File: src/rtl/hitmark_pkg.sv
// Shared types and constants for the hitmark sprite sequencer.
package hitmark_pkg;

    typedef enum logic [1:0] {IDLE, ARM, ANIM, BLINK} hm_state_t;

    localparam logic [10:0] OFFSCREEN = 11'h7ff;
    localparam int          SPR_SIZE  = 16;

    // Sprite ctrl word layout: {kind[1:0], auto, sid[1:0]}
    typedef struct packed {
        logic [1:0] kind;
        logic       auto_en;
        logic [1:0] sid;
    } hm_ctrl_t;

endpackage

File: src/rtl/frame_tick_gen.sv
// Frame-start strobe from the raster counters, matching the sprite engine's rule.
module frame_tick_gen #(
    parameter int W = 11
) (
    input  logic         clk,
    input  logic         reset_n,
    input  logic [W-1:0] x,
    input  logic [W-1:0] y,
    output logic         ft
);

    logic [W-1:0] x_d1;

    always_ff @(posedge clk) begin
        if (!reset_n) x_d1 <= '0;
        else          x_d1 <= x;
    end

    assign ft = (x_d1 == '0) && (x == W'(1)) && (y == '0);

endmodule

File: src/rtl/hitmark_ctrl.sv
// Hit-event sequencer: positions the hitmark sprite, animates, blinks, then hides it.
module hitmark_ctrl #(
    parameter int          FRAME_HOLD = 4,
    parameter int          N_BLINK    = 3,
    parameter int          H_MAX      = 640,
    parameter int          V_MAX      = 480,
    parameter int          SPR_SIZE   = hitmark_pkg::SPR_SIZE,
    parameter logic [10:0] OFFSCREEN  = hitmark_pkg::OFFSCREEN
) (
    input  logic        clk,
    input  logic        reset_n,
    input  logic [10:0] x,
    input  logic [10:0] y,
    input  logic        hit_valid,
    output logic        hit_ready,
    input  logic [10:0] hit_x,
    input  logic [10:0] hit_y,
    input  logic [1:0]  hit_kind,
    output logic [10:0] x0,
    output logic [10:0] y0,
    output logic [4:0]  ctrl,
    output logic        busy,
    output logic        done
);
    import hitmark_pkg::*;

    localparam int FW = $clog2(FRAME_HOLD) + 1;
    localparam int BW = $clog2(2 * N_BLINK) + 1;
    localparam logic [FW-1:0]     F_LAST = FW'(FRAME_HOLD - 1);
    localparam logic [BW-1:0]     B_LAST = BW'((N_BLINK > 0) ? 2 * N_BLINK - 1 : 0);
    localparam logic signed [11:0] HALF  = 12'(SPR_SIZE / 2);
    localparam logic signed [11:0] X_LIM = 12'(H_MAX - SPR_SIZE);
    localparam logic signed [11:0] Y_LIM = 12'(V_MAX - SPR_SIZE);

    hm_state_t         state, state_n;
    hm_ctrl_t          ctrl_q;
    logic              ft, accept, phase_end;
    logic [10:0]       ox, oy, ox_n, oy_n;
    logic [1:0]        kind_c;
    logic [FW-1:0]     fcnt;
    logic [BW-1:0]     bcnt;
    logic signed [11:0] cx, cy;

    frame_tick_gen #(.W(11)) u_ftg (
        .clk     (clk),
        .reset_n (reset_n),
        .x       (x),
        .y       (y),
        .ft      (ft)
    );

    assign hit_ready = (state != ARM);
    assign busy      = (state != IDLE);
    assign accept    = hit_valid && hit_ready;
    assign phase_end = ft && (fcnt == F_LAST);
    assign ctrl      = ctrl_q;

    // Centre-to-origin conversion, clamped so the whole sprite stays on screen
    always_comb begin
        cx = $signed({1'b0, hit_x}) - HALF;
        cy = $signed({1'b0, hit_y}) - HALF;
        if (cx < 12'sd0)      ox_n = '0;
        else if (cx > X_LIM)  ox_n = X_LIM[10:0];
        else                  ox_n = cx[10:0];
        if (cy < 12'sd0)      oy_n = '0;
        else if (cy > Y_LIM)  oy_n = Y_LIM[10:0];
        else                  oy_n = cy[10:0];
    end

    always_ff @(posedge clk) begin
        if (!reset_n) state <= IDLE;
        else          state <= state_n;
    end

    // A new hit always wins over a coincident frame tick
    always_comb begin
        state_n = state;
        unique case (state)
            IDLE:  if (accept) state_n = ARM;
            ARM:   if (ft) state_n = ANIM;
            ANIM:  if (accept) state_n = ARM;
                   else if (phase_end && ctrl_q.sid == 2'd3)
                       state_n = (N_BLINK == 0) ? IDLE : BLINK;
            BLINK: if (accept) state_n = ARM;
                   else if (phase_end && bcnt == B_LAST) state_n = IDLE;
            default: state_n = IDLE;
        endcase
    end

    always_ff @(posedge clk) begin
        if (!reset_n) begin
            x0     <= OFFSCREEN;
            y0     <= OFFSCREEN;
            ctrl_q <= '0;
            ox     <= '0;
            oy     <= '0;
            kind_c <= '0;
            fcnt   <= '0;
            bcnt   <= '0;
            done   <= 1'b0;
        end else begin
            done <= 1'b0;
            if (accept) begin
                ox     <= ox_n;
                oy     <= oy_n;
                kind_c <= hit_kind;
            end
            if (ft && !accept) begin
                unique case (state)
                    ARM: begin
                        x0     <= ox;
                        y0     <= oy;
                        ctrl_q <= '{kind: kind_c, auto_en: 1'b0, sid: 2'd0};
                        fcnt   <= '0;
                    end
                    ANIM: begin
                        if (fcnt != F_LAST) begin
                            fcnt <= fcnt + 1'b1;
                        end else begin
                            fcnt <= '0;
                            if (ctrl_q.sid != 2'd3) begin
                                ctrl_q.sid <= ctrl_q.sid + 2'd1;
                            end else begin
                                // Both exits (to BLINK phase 0 or to IDLE) hide the sprite
                                x0   <= OFFSCREEN;
                                y0   <= OFFSCREEN;
                                bcnt <= '0;
                                done <= (N_BLINK == 0);
                            end
                        end
                    end
                    BLINK: begin
                        if (fcnt != F_LAST) begin
                            fcnt <= fcnt + 1'b1;
                        end else begin
                            fcnt <= '0;
                            if (bcnt == B_LAST) begin
                                x0   <= OFFSCREEN;
                                y0   <= OFFSCREEN;
                                done <= 1'b1;
                            end else begin
                                bcnt <= bcnt + 1'b1;
                                x0   <= bcnt[0] ? OFFSCREEN : ox;
                                y0   <= bcnt[0] ? OFFSCREEN : oy;
                            end
                        end
                    end
                    default: ;
                endcase
            end
        end
    end

endmodule

File: config.mk
export PLATFORM = ihp-sg13g2
export DESIGN_NAME = hitmark_ctrl
export DESIGN_NICKNAME = d
export VERILOG_FILES = /design/src/rtl/hitmark_pkg.sv /design/src/rtl/frame_tick_gen.sv /design/src/rtl/hitmark_ctrl.sv
export SDC_FILE = /design/constraint.sdc
export NUM_CORES = 1
export LEC_CHECK = 0
export CORE_MARGIN = 20
export CORE_UTILIZATION = 50
export CTS_CLUSTER_SIZE = 8
export DETAILED_ROUTE_END_ITERATION = 12
export DONT_BUFFER_PORTS = 1
export HOLD_SLACK_MARGIN = 0.05
export PLACE_DENSITY = 0.68
export RECOVER_POWER = 25
export SLEW_MARGIN = 20
export SYNTH_ARGS = -nofsm -noshare
export SYNTH_HDL_FRONTEND = slang
export SYNTH_SLANG_ARGS = --single-unit
File: constraint.sdc
create_clock -name clk -period 1.6 [get_ports clk]
set_input_delay 0.32 -clock clk [delete_from_list [all_inputs] [get_ports clk]]
set_output_delay 0.32 -clock clk [all_outputs]
set_load 0.1 [all_outputs]
Word level (Yosys, flattened, before mapping)
Index checks and enable logic that the tools add are counted.
{ "op_classes": {"multipliers": 0, "div_mod_pow": 0, "shifts": 0, "order_cmp": 4, "muxes": 32, "eq_ne": 19, "reduce_logical": 24, "n_addsub": 5, "n_bitwise": 3} }
{ "ops": {"columns": ["op", "n"], "rows": [
  ["11-bit two-way mux", 12],
  ["11-bit one-hot mux with 3 select lines", 2],
  ["12-bit by 1-bit < comparator with 1-bit output (second input constant)", 2],
  ["11-bit by 4-bit subtractor with 12-bit output (second input constant)", 2],
  ["11-bit zero test", 2],
  ["2-bit two-way mux", 8],
  ["4-bit two-way mux", 4],
  ["2-bit inequality test (second input constant)", 8],
  ["12-bit by 10-bit > comparator with 1-bit output (second input constant)", 1],
  ["12-bit by 11-bit > comparator with 1-bit output (second input constant)", 1],
  ["11-bit by 1-bit == test with 1-bit output (second input constant)", 1],
  ["2-bit one-hot mux with 4 select lines", 1],
  ["4-bit one-hot mux with 2 select lines", 1],
  ["4-bit AND reduction", 2],
  ["2-bit nonzero test", 4],
  ["1-bit logical AND", 7],
  ["2-bit == test (second input constant)", 3],
  ["3-bit inequality test (second input constant)", 2],
  ["3-bit one-hot mux with 2 select lines", 1],
  ["6-bit AND reduction", 1],
  ["5-bit AND reduction", 1],
  ["4-bit by 1-bit adder with 4-bit output (second input constant)", 1],
  ["4-bit by 3-bit == test with 1-bit output (second input constant)", 1],
  ["2-bit one-hot mux with 2 select lines", 1],
  ["other kinds (15)", 18]
]} }
{ "word_totals": {"ramBits": 0, "wordCells": 99, "ff_bits": 71, "n_memories": 0, "out_inout_bits": 30, "mem_bits_ro": 0, "latchBits": 0} }

Depth between registers and ports, before layout
Gate-level depths: netlist of the first run.
{ "logic_depth": {"word_depth": 8, "mapped_depth": 7, "depth_no_buf": 5} }

By module
From an unflattened synthesis of the first run, not the netlist that was laid out.
{ "unflattened": {"hier_cells": 359, "area_unflattened_um2": 5945.4} }
{ "modules_own_cells": {"columns": ["mod", "seq_area_each_um2", "cells_per_inst", "n_inst", "area_per_inst_um2"], "rows": [
  ["hitmark_ctrl", 2694.4, 321, 1, 5121.7],
  ["frame_tick_gen", 538.9, 38, 1, 823.7]
]} }

Worst setup path after synthesis of the first run
OpenSTA, ideal clock, no wires.
{ "synth_path": {"path_type": "reg-to-reg", "from": "register state[1]", "to": "register fcnt[1]", "path_buffers": 0, "setup_time_ns": 0.126, "t_arrival_ns": 1.371, "stages_incl_launch_ff": 6, "t_required_ns": 1.474, "setup_slack_ns": 0.103, "synth_period_minus_slack_ns": 1.497, "path_cell_list": "dfrbpq_1 -> nand2b_1 -> a21o_1 -> nor4_1 -> mux2_1 -> a21oi_1"} }
{ "synth_between": {"elab_chain_len": 5, "word_cells_on_any_way": 11} }
{ "synth_rtl": {"columns": ["element", "line", "source"], "rows": [
  ["start, declared", "hitmark_ctrl.sv:35", "hm_state_t state, state_n;"],
  ["start signal, assigned", "hitmark_ctrl.sv:72", "else state <= state_n;"],
  ["2-bit by 1-bit inequality test with 1-bit output", "hitmark_ctrl.sv:52", "assign hit_ready = (state != ARM);"],
  ["net hit_ready", "hitmark_ctrl.sv:15", "output logic hit_ready,"],
  ["1-bit logical AND", "hitmark_ctrl.sv:54", "assign accept = hit_valid && hit_ready;"],
  ["1-bit zero test", "hitmark_ctrl.sv:108", "if (ft && !accept) begin"],
  ["1-bit logical AND", "hitmark_ctrl.sv:108", null],
  ["2-bit AND reduction (no line)", null, null],
  ["end signal, assigned", "hitmark_ctrl.sv:118", "fcnt <= fcnt + 1'b1;"],
  ["end signal, assigned", "hitmark_ctrl.sv:134", "fcnt <= fcnt + 1'b1;"],
  ["end, declared", "hitmark_ctrl.sv:40", "logic [FW-1:0] fcnt;"]
]} }
The timed path passes the listed nets, and every way through them passes these cells.
A chain may end at the register's enable or synchronous reset.

Final worst setup path of the first run
{ "layout_path": {"from": "register u_ftg.x_d1[10]", "to": "register bcnt[2]"} }
{ "layout_between": {"elab_chain_len": 5} }
{ "layout_rtl": {"columns": ["element", "line", "source"], "rows": [
  ["start, declared", "frame_tick_gen.sv:12", "logic [W-1:0] x_d1;"],
  ["start signal, assigned", "frame_tick_gen.sv:15", "if (!reset_n) x_d1 <= '0;"],
  ["start signal, assigned", "frame_tick_gen.sv:16", "else x_d1 <= x;"],
  ["11-bit zero test", "frame_tick_gen.sv:19", "assign ft = (x_d1 == '0) && (x == W'(1)) && (y == '0);"],
  ["1-bit logical AND (2 in series)", "frame_tick_gen.sv:19", null],
  ["1-bit logical AND", "hitmark_ctrl.sv:108", null],
  ["6-bit AND reduction (no line)", null, null],
  ["end signal, assigned", "hitmark_ctrl.sv:142", "bcnt <= bcnt + 1'b1;"],
  ["end, declared", "hitmark_ctrl.sv:41", "logic [BW-1:0] bcnt;"]
]} }
Every way passes these cells.

==> results of run 1 <==
routing by layer:
metal	GRT usage	routed length (um)	up-vias
Metal2	0.182	6740	1208
Metal1	-	-	1518
Metal3	0.111	5330	29
Metal4	0	81	0
Metal5	0	0	-
sequential cells by signal (all words and copies together), names as in the netlist:
| register | cells |
|---|---|
| u_ftg.x_d1 | 11 |
| bcnt | 4 |
| state | 2 |
| kind_c | 2 |
| y0 | 10 |
| done | 1 |
| ox | 10 |
| oy | 9 |
| ctrl | 4 |
| x0 | 10 |
| fcnt | 3 |
kinds of logic after synthesis:
kind of cell	after synthesis
xor+xnor	7
compound gates	61
mux	21
simple gates	191
buf+inv	35
flops	66
other cells	2
path summary, 6_finish.rpt:
path / start / to / depth (start not counted) / slack [ps]
max reg2reg: u_ftg.x_d1[10]$_SDFF_PN0_ / bcnt[2]$_SDFFE_PN0P_ / 5 / 80
min: x[0] / u_ftg.x_d1[0]$_SDFF_PN0_ / 1 / 70
min reg2reg: fcnt[2]$_SDFFE_PN0P_ / fcnt[2]$_SDFFE_PN0P_ / 2 / 280
max: u_ftg.x_d1[10]$_SDFF_PN0_ / bcnt[2]$_SDFFE_PN0P_ / 5 / 80
cell usage in the layout (no fill, tap or decap), types with 4 or more instances in the layout:
cell / n
xnor2_1: 6
buf_1: 16
nor2_1: 14
nor3_1: 7
or3_1: 4
buf_8: 19
tiehi: 66
a21oi_1: 25
nor4_1: 19
inv_1: 31
and2_1: 18
dlygate4sd3_1: 6
dfrbpq_1: 66
o21ai_1: 24
nand2_1: 30
nand3_1: 15
or2_1: 5
mux2_1: 21
nor4_2: 8
nand2b_1: 49
nand4_1: 9
a21o_1: 9
area by class of cell:
type / count / area, um^2 / area share
flip-flops and latches: 66 / 3230 / 0.429
multi-input cells: 280 / 2950 / 0.392
tie cells: 67 / 486 / 0.0645
clock buffers: 17 / 392 / 0.0520
repair buffers: 27 / 303 / 0.0402
inverters: 17 / 92.5 / 0.0123
clock inverters: 14 / 76.2 / 0.0101
stage by stage:
step           setup WS [ps]  instances  utilization
2_1_floorplan            103        448            -
3_3_place_gp            86.7        451        0.565
3_5_place_dp            36.1        451        0.565
4_1_cts                 96.5        482        0.603
5_1_grt                 1.12        488        0.610
6_report                80.6        488        0.610
repair_timing:
| action | 4_1_cts | 5_1_grt |
|---|---|---|
| hold endpoints to repair | 0 | 6 |
| hold buffers | 0 | 6 |
| endpoints found under the setup margin | 0 | 1 |
power groups by stage:
stage	clock network, uW	registers (uW)	logic [uW]
global route	1350	2220	184
detailed placement	0	2240	151
global placement	0	2240	148
finish	1260	2220	163
CTS	1290	2220	152
floorplan	0	2230	133
==> run metrics, run 1 <==
Setup Crit Path Kind=reg2reg; ant diodes=0; grt total ovfl=0; Synth-to-Final Area Change=17.2%; CTS tree=built; routed vias=2755; compound-cell area share of the yosys netlist=0.0931; most frequent CP cell=nor4_2; routed wire length=12.1 mm; antenna-violating nets left=0; layout cell share with drive strength beyond 1=0.0635; worst-margin pin slew=487 ps; Pint=3040 uW; I/O Buffers=0; clock-pin transition on the worst setup and hold timing paths=30 ps; Fin Setup TNS=0 ps; WP buf/inv=0; largest family of logic cells by synthesized area=simple AND/OR/NAND/NOR gates; H-tree levels=4; Primary FF master, synth=dfrbpq_1; maximum number of pins on one net before global-route repair=49; outcome=complete, but fails checks; final slew viol count=0; Final Total Pwr=3640 uW; max-cap viol count=0; Post-Place Cell Area=6990 um^2; Worst setup EP type=flop; Clk Latency, worst-skew pair=330 ps; vias in the first global route=2928; Die H=153 um; filler instances=660; share of synthesized area spent on multiplexers=0.0593; Iteration-0 DRC Markers=176; Gate power share=0.045; antenna violations before repair=0; post-CTS setup buffer count=0; PwrDens=483 nW/um^2; failing checks=fanout limit; FMAX=658 MHz; unrepaired setup endpoints after global routing=no; Worst Path Arrival=1720 ps; Root Buffer=buf_4; Syn Inst Count=383; Net Sw Power=596 uW; count leader, synth=dfrbpq_1; Distinct cells, synth=31; post-synth top area share=0.503; I/O pin total=79; Rel. slew slack=0.806; vias per inst=5.65; crit path cell chain=nor4_2 > nand4_1 > nor4_2 > a21o_1 > nand3_1; Final Cell Area=7540 um^2; Final Hold Viols=0; Crit-path slowest cell=nor4_2; gp weighted congestion=0.506; CTS sink cnt=66; die width=153 um; clock share of power=0.345; Worst Path Required=1800 ps; Synth Area per Inst=16.8 um^2; initial core utilization=0.520; sequential fraction of the synthesis area=0.503; Net Sw Frac=0.164; Min-Delay Path Class=in2reg; post-cts resize count=0; Worst Path Max Fanout=8; pins over their fanout limit=1; synth top area cells=dfrbpq_1, nand2b_1, mux2_1; die area=23500 um^2; core area=12400 um^2; fin crit share=0.950; Synth area leader=dfrbpq_1; simple-gate portion of the synthesized area=0.291; Final Skew=4.17 ps; Lkg Pwr=0.337 uW; DR WL/cell=24.9 um; CP peak stage delay=410 ps; yosys warns=1; CP delay by family, top=simple AND/OR/NAND/NOR gates; Min Clock Period, post-route=1520 ps; post-synthesis xor/xnor area fraction=0.0158; #FFs+latches synth=66; row count=29; Post-synth top cells=dfrbpq_1, nand2b_1, nand2_1, a21oi_1, o21ai_1; endpoints failing setup=0; post-detail-place hpwl=9.36 mm; GRT Util Overall=0.0712; CTS Buf Count=17; n_taps=0; Post-route DRC=0; Final nets=525; VDD IR-drop max=5.77 mV; drt pass-1 iters=4; mapped cell area=6430 um^2; Longest Clk Path Bufs=2; Min Hold Slack=73.5 ps; CP Launch Type=flop; first-pass GRT wire length=18.9 mm; sequential share of power=0.610
No activity file was read; power rests on OpenSTA's default activity.
==> inputs of run 2 (changes only) <==
Settings changed: GPL_TIMING_DRIVEN set to 0.
==> run metrics, run 2 (same netlist as run 1, synthesis figures left out) <==
FMAX=677 MHz (+2.9%); Final nets=541 (+3.0%); Final Hold Viols=0 (unchanged); post-detail-place hpwl=9.97 mm (+6.5%); unrepaired setup endpoints after global routing=no; Min Clock Period, post-route=1480 ps (-43.2 ps); CTS sink cnt=66 (unchanged); PwrDens=479 nW/um^2 (-0.80%); antenna violations before repair=0 (unchanged); initial core utilization=0.520 (unchanged); first-pass GRT wire length=19.4 mm (+2.9%); row count=29 (unchanged); max reg flops=11 (unchanged); worst-margin pin slew=468 ps (-19.2 ps); gp weighted congestion=0.509 (+0.63%); routed vias=2910 (+5.6%); Lkg Pwr=0.327 uW (-2.8%); worst slack at placement=-179 ps (-215 ps); pins over their fanout limit=1 (unchanged); post-route setup slack=124 ps (+43.2 ps); register area=3240 um^2 (+0.11%); Worst Path Arrival=1690 ps (-30 ps); clock-pin transition on the worst setup and hold timing paths=30 ps (about the same); I/O pin total=79 (unchanged); max-cap viol count=0 (unchanged); Iteration-0 DRC Markers=121 (-31%); failing checks=fanout limit; routed wire length=12.7 mm (+4.3%); n_taps=0 (unchanged); most common cell after layout, fill and taps aside=tiehi; grt total ovfl=0 (unchanged); antenna-violating nets left=0 (unchanged); I/O Buffers=0 (unchanged); final slew viol count=0 (unchanged); DR WL/cell=25.1 um (+0.96%); Synth-to-Final Area Change=19.2%; filler instances=663 (+0.45%); area occupied by multi-input gates=2980 um^2 (+0.86%); Worst setup EP type=flop; Final Util=0.620 (+0.0101); layout cell share with drive strength beyond 1=0.0893 (+0.0258); ant diodes=0 (unchanged); outcome=complete, but fails checks; Worst Path Required=1810 ps (about the same); Final Total Pwr=3670 uW (+0.85%); Setup Crit Path Kind=reg2reg; drt pass-1 iters=4 (unchanged); die width=153 um (unchanged); CTS tree=built; Worst Path Max Fanout=8 (unchanged); Root Buffer=buf_4; VDD IR-drop max=5.29 mV (-8.4%); most frequent cells in the layout=tiehi, dfrbpq_1, nand2b_1; vias per inst=5.77 (+2.3%); Longest Clk Path Bufs=2 (unchanged); CP Launch Type=flop; Die H=153 um (unchanged); H-tree levels=4 (unchanged); endpoints failing setup=0 (unchanged); Post-route DRC=0 (unchanged); Final Skew=5.35 ps (+1.18 ps); GRT Util Overall=0.0732 (+0.00202); maximum number of pins on one net before global-route repair=17 (-65%); die area=23500 um^2 (unchanged); Fin Setup TNS=0 ps (unchanged); vias in the first global route=2939 (+0.38%); Clk Latency, worst-skew pair=330 ps (about the same); core area=12400 um^2 (unchanged); Min-Delay Path Class=in2reg; fin crit share=0.923 (-0.0270); Rel. slew slack=0.813 (+0.00764); CTS Buf Count=17 (unchanged); largest register by flop count=u_ftg.x_d1
## run 2: changes by cell type in the layout (fill, tap and decap cells not counted), sizes merged
cell	before	now
buf	38	54
## run 2: cell type report
| class | instances | share of cell area |
|---|---|---|
| plain buffers | 17 | 0.0170 |
| repair buffers | 26 | 0.0348 |
| inverters | 17 | 0.0123 |
| tie cells | 67 | 0.0635 |
| clock inverters | 14 | 0.00995 |
| flip-flops and latches | 66 | 0.422 |
| multi-input cells | 280 | 0.389 |
| clock buffers | 17 | 0.0511 |
## run 2: what timing repair did
action,in CTS,in global routing
setup buffers,1,5
endpoints found under the hold margin,0,6
gates resized for setup,12,5
hold buffers,0,6
gates cloned,0,0
pin swaps,3,3
setup endpoints to repair,32,39
## run 2: worst paths after layout
| path | startpoint | endpoint | slack [ps] | cells past startpoint |
|---|---|---|---|---|
| setup / recovery | state[0]$_SDFFE_PN0P_ | y0[8]$_SDFFE_PN1P_ | 120 | 8 |
| hold / removal | x[0] | u_ftg.x_d1[0]$_SDFF_PN0_ | 70 | 1 |
| setup reg to reg | state[0]$_SDFFE_PN0P_ | y0[8]$_SDFFE_PN1P_ | 120 | 8 |
| hold reg to reg | fcnt[2]$_SDFFE_PN0P_ | fcnt[2]$_SDFFE_PN0P_ | 270 | 2 |
## run 2: through the flow
| step | hold slack (ps) | instance area, um^2 | instances |
|---|---|---|---|
| after floorplan | 246 | 6900 | 448 |
| after global placement | 259 | 6900 | 448 |
| after CTS | 60.5 | 7510 | 493 |
| after global routing | 50.9 | 7660 | 504 |
| after detailed placement | 265 | 7000 | 462 |
| final | 73.7 | 7660 | 504 |
## run 2: routing by layer
| metal | wire length [um] | share of wire | GRT usage |
|---|---|---|---|
| Metal2 | 6840 | 0.54 | 0.183 |
| Metal3 | 5580 | 0.44 | 0.118 |
| Metal4 | 251 | 0.020 | 0 |
| Metal5 | 7 | 0.00055 | 0 |
## run 2: report_power, final
group | switching (uW) | internal (uW)
combinational | 117 | 68.6
clock | 487 | 778
sequential | 16.2 | 2200
total | 620 | 3050
## run 2: worst max-delay path, stage by stage, from the launching register on
cell	delay (ps)
dfrbpq_1	190
buf_1	110
buf_1	180
inv_1	140
a22oi_1	110
and3_1	170
buf_2	100
buf_2	150
mux2_1	190
==> inputs of run 3 (changes only) <==
Settings changed: CELL_PAD_IN_SITES_DETAIL_PLACEMENT set to 0, CELL_PAD_IN_SITES_GLOBAL_PLACEMENT set to 1, CORE_UTILIZATION 50 to 49, PLACE_DENSITY 0.68 to unset, PLACE_DENSITY_LB_ADDON set to 0.1.
==> run metrics, run 3 (same netlist as run 1, synthesis figures left out) <==
pins over their fanout limit=1 (unchanged); ant diodes=0 (unchanged); core area=12500 um^2 (+1.3%); antenna violations before repair=0 (unchanged); Pint=3070 uW (+0.56%); routed vias=2881 (-1.0%); first-pass GRT wire length=19.1 mm (-1.8%); Min Clock Period, post-route=1480 ps (+7.03 ps); row count=29 (unchanged); vias per inst=5.68 (-1.6%); Worst Path Max Fanout=8 (unchanged); Worst setup EP type=output pin; PwrDens=473 nW/um^2 (-1.3%); routed wire length=12.7 mm (+0.11%); Net Sw Frac=0.168 (-0.000551); Net Sw Power=621 uW (+0.17%); Metal2 Wirelength=7.17 mm (+4.9%); CTS tree=built; CTS Buf Count=17 (unchanged); largest register by flop count=u_ftg.x_d1; filler instances=669 (+0.90%); Synth-to-Final Area Change=21.4%; Min Hold Slack=70.0 ps (-3.70 ps); maximum number of pins on one net before global-route repair=17 (unchanged); Hold Path End=u_ftg.x_d1[9]$_SDFF_PN0_; WL Metal4=74 um (-71%); most frequent cells in the layout=tiehi, dfrbpq_1, nand2b_1; I/O Buffers=0 (unchanged); Metal2 Track Usage GR=0.189 (+0.00590); Final Util=0.623 (+0.00349); reg2reg end=x0[5]$_SDFFE_PN1P_; Final Hold Viols=0 (unchanged); GRT Util Overall=0.0721 (-0.00117); post-detail-place hpwl=9.90 mm (-0.77%); unrepaired setup endpoints after global routing=no; drt pass-1 iters=4 (unchanged); CP Launch Type=flop; I/O pin total=79 (unchanged); Die H=155 um (+0.75%); Gate power share=0.056 (+0.005); Root Buffer=buf_4; grt peak-use layer=Metal2; clock-pin transition on the worst setup and hold timing paths=30 ps (about the same); vias in the first global route=2905 (-1.2%); failing checks=fanout limit; Worst Path Arrival=1160 ps (-530 ps); Setup Crit Path Kind=reg2out; fin crit share=0.927 (+0.00439); endpoints failing setup=0 (unchanged); die area=23900 um^2 (+1.5%); DR WL/cell=25.0 um (-0.48%); cells on worst reg2reg path=7 (-1); grt total ovfl=0 (unchanged); clock share of power=0.343 (-0.002); outcome=complete, but fails checks; Final Skew=4.19 ps (-1.16 ps); GRT Metal4 Usage=0 (unchanged); H-tree levels=4 (unchanged); Hold Path Depth=1 (unchanged); Iteration-0 DRC Markers=140 (+16%); worst-margin pin slew=460 ps (-8.79 ps); Clk Latency, worst-skew pair=330 ps (about the same); DR WL Metal3=5.44 mm (-2.5%); Post-route DRC=0 (unchanged); n_taps=0 (unchanged); initial core utilization=0.513 (-0.00655); CTS sink cnt=66 (unchanged); sequential share of power=0.601 (-0.004); Metal3 Usage GRT=0.109 (-0.00853); Worst Path Required=1280 ps (-530 ps); layout cell share with drive strength beyond 1=0.0966 (+0.00736); gp weighted congestion=0.514 (+0.82%); antenna-violating nets left=0 (unchanged); Final nets=544 (+0.55%); Reg2Reg Setup Slack=120 ps (about the same); Hold Path Origin=x[9]; Longest Clk Path Bufs=2 (unchanged); FMAX=674 MHz (-0.47%); Min-Delay Path Class=in2reg; die width=155 um (+0.75%); most common cell after layout, fill and taps aside=tiehi; Reg-to-Reg Start=fcnt[0]$_SDFFE_PN0P_; max reg flops=11 (unchanged); VDD IR-drop max=5.50 mV (+4.1%); Lkg Pwr=0.332 uW (+1.4%); final slew viol count=0 (unchanged); max-cap viol count=0 (unchanged); Rel. slew slack=0.817 (+0.00351)
## run 3: changes by cell type in the layout (fill, tap and decap cells not counted), sizes merged
cell,delta
dlygate4sd3,+2
buf,+1
## run 3: per-stage QoR
stage	cell area, um^2	power (uW)	setup WS (ps)	setup TNS (ps)	cells
after global routing	7800	3810	10.4	0	507
final	7800	3690	117	0	507
after floorplan	6900	2370	103	0	448
after global placement	6900	2400	-103	-1220	448
after detailed placement	7000	2410	-192	-3820	462
after CTS	7620	3700	-14.0	-15.6	494
## run 3: worst max path at each step
stage | to | slack, ps | start | cells past startpoint
CTS | fcnt[1]$_SDFFE_PN0P_ | -10 | state[1]$_SDFFE_PN0P_ | 5
detailed placement | ox[8]$_SDFFE_PN0P_ | -190 | state[1]$_SDFFE_PN0P_ | 7
finish | busy | 120 | state[1]$_SDFFE_PN0P_ | 5
global route | x0[3]$_SDFFE_PN1P_ | 10 | state[1]$_SDFFE_PN0P_ | 9
global placement | oy[0]$_SDFFE_PN0P_ | -100 | state[1]$_SDFFE_PN0P_ | 6
floorplan | fcnt[1]$_SDFFE_PN0P_ | 100 | state[1]$_SDFFE_PN0P_ | 5
## run 3: cell type report
class | count | area [um^2] | area share
Buffer | 17 | 169 | 0.0216
Clock buffer | 17 | 392 | 0.0502
Clock inverter | 14 | 76.2 | 0.00977
Inverter | 17 | 94.3 | 0.0121
Multi-Input combinational cell | 280 | 2980 | 0.382
Sequential cell | 66 | 3240 | 0.415
Tie cell | 67 | 486 | 0.0623
Timing Repair Buffer | 29 | 365 | 0.0467
## run 3: power groups by stage
stage,Combinational (uW),Clock (uW),Sequential (uW)
finish,206,1270,2220
global route,229,1360,2220
global placement,160,0,2240
CTS,191,1290,2220
detailed placement,170,0,2240
floorplan,133,0,2230
## run 3: repair_timing
action | in CTS | in global routing
gates resized for setup | 21 | 5
hold buffers | 0 | 8
pin swaps | 2 | 3
gates cloned | 0 | 0
setup buffers | 2 | 5
endpoints found under the hold margin | 0 | 8
endpoints found under the setup margin | 33 | 42
## run 3: layer usage
layer,vias up,share of wire
Metal2,1304,0.57
Metal5,-,0
Metal3,20,0.43
Metal4,0,0.0058
Metal1,1557,-
## run 3: worst max-delay path, cell delays in order, from the launching register on
cell,delay [ps]
dfrbpq_1,170
buf_1,60
buf_1,90
buf_2,130
nor2_1,150
inv_2,210
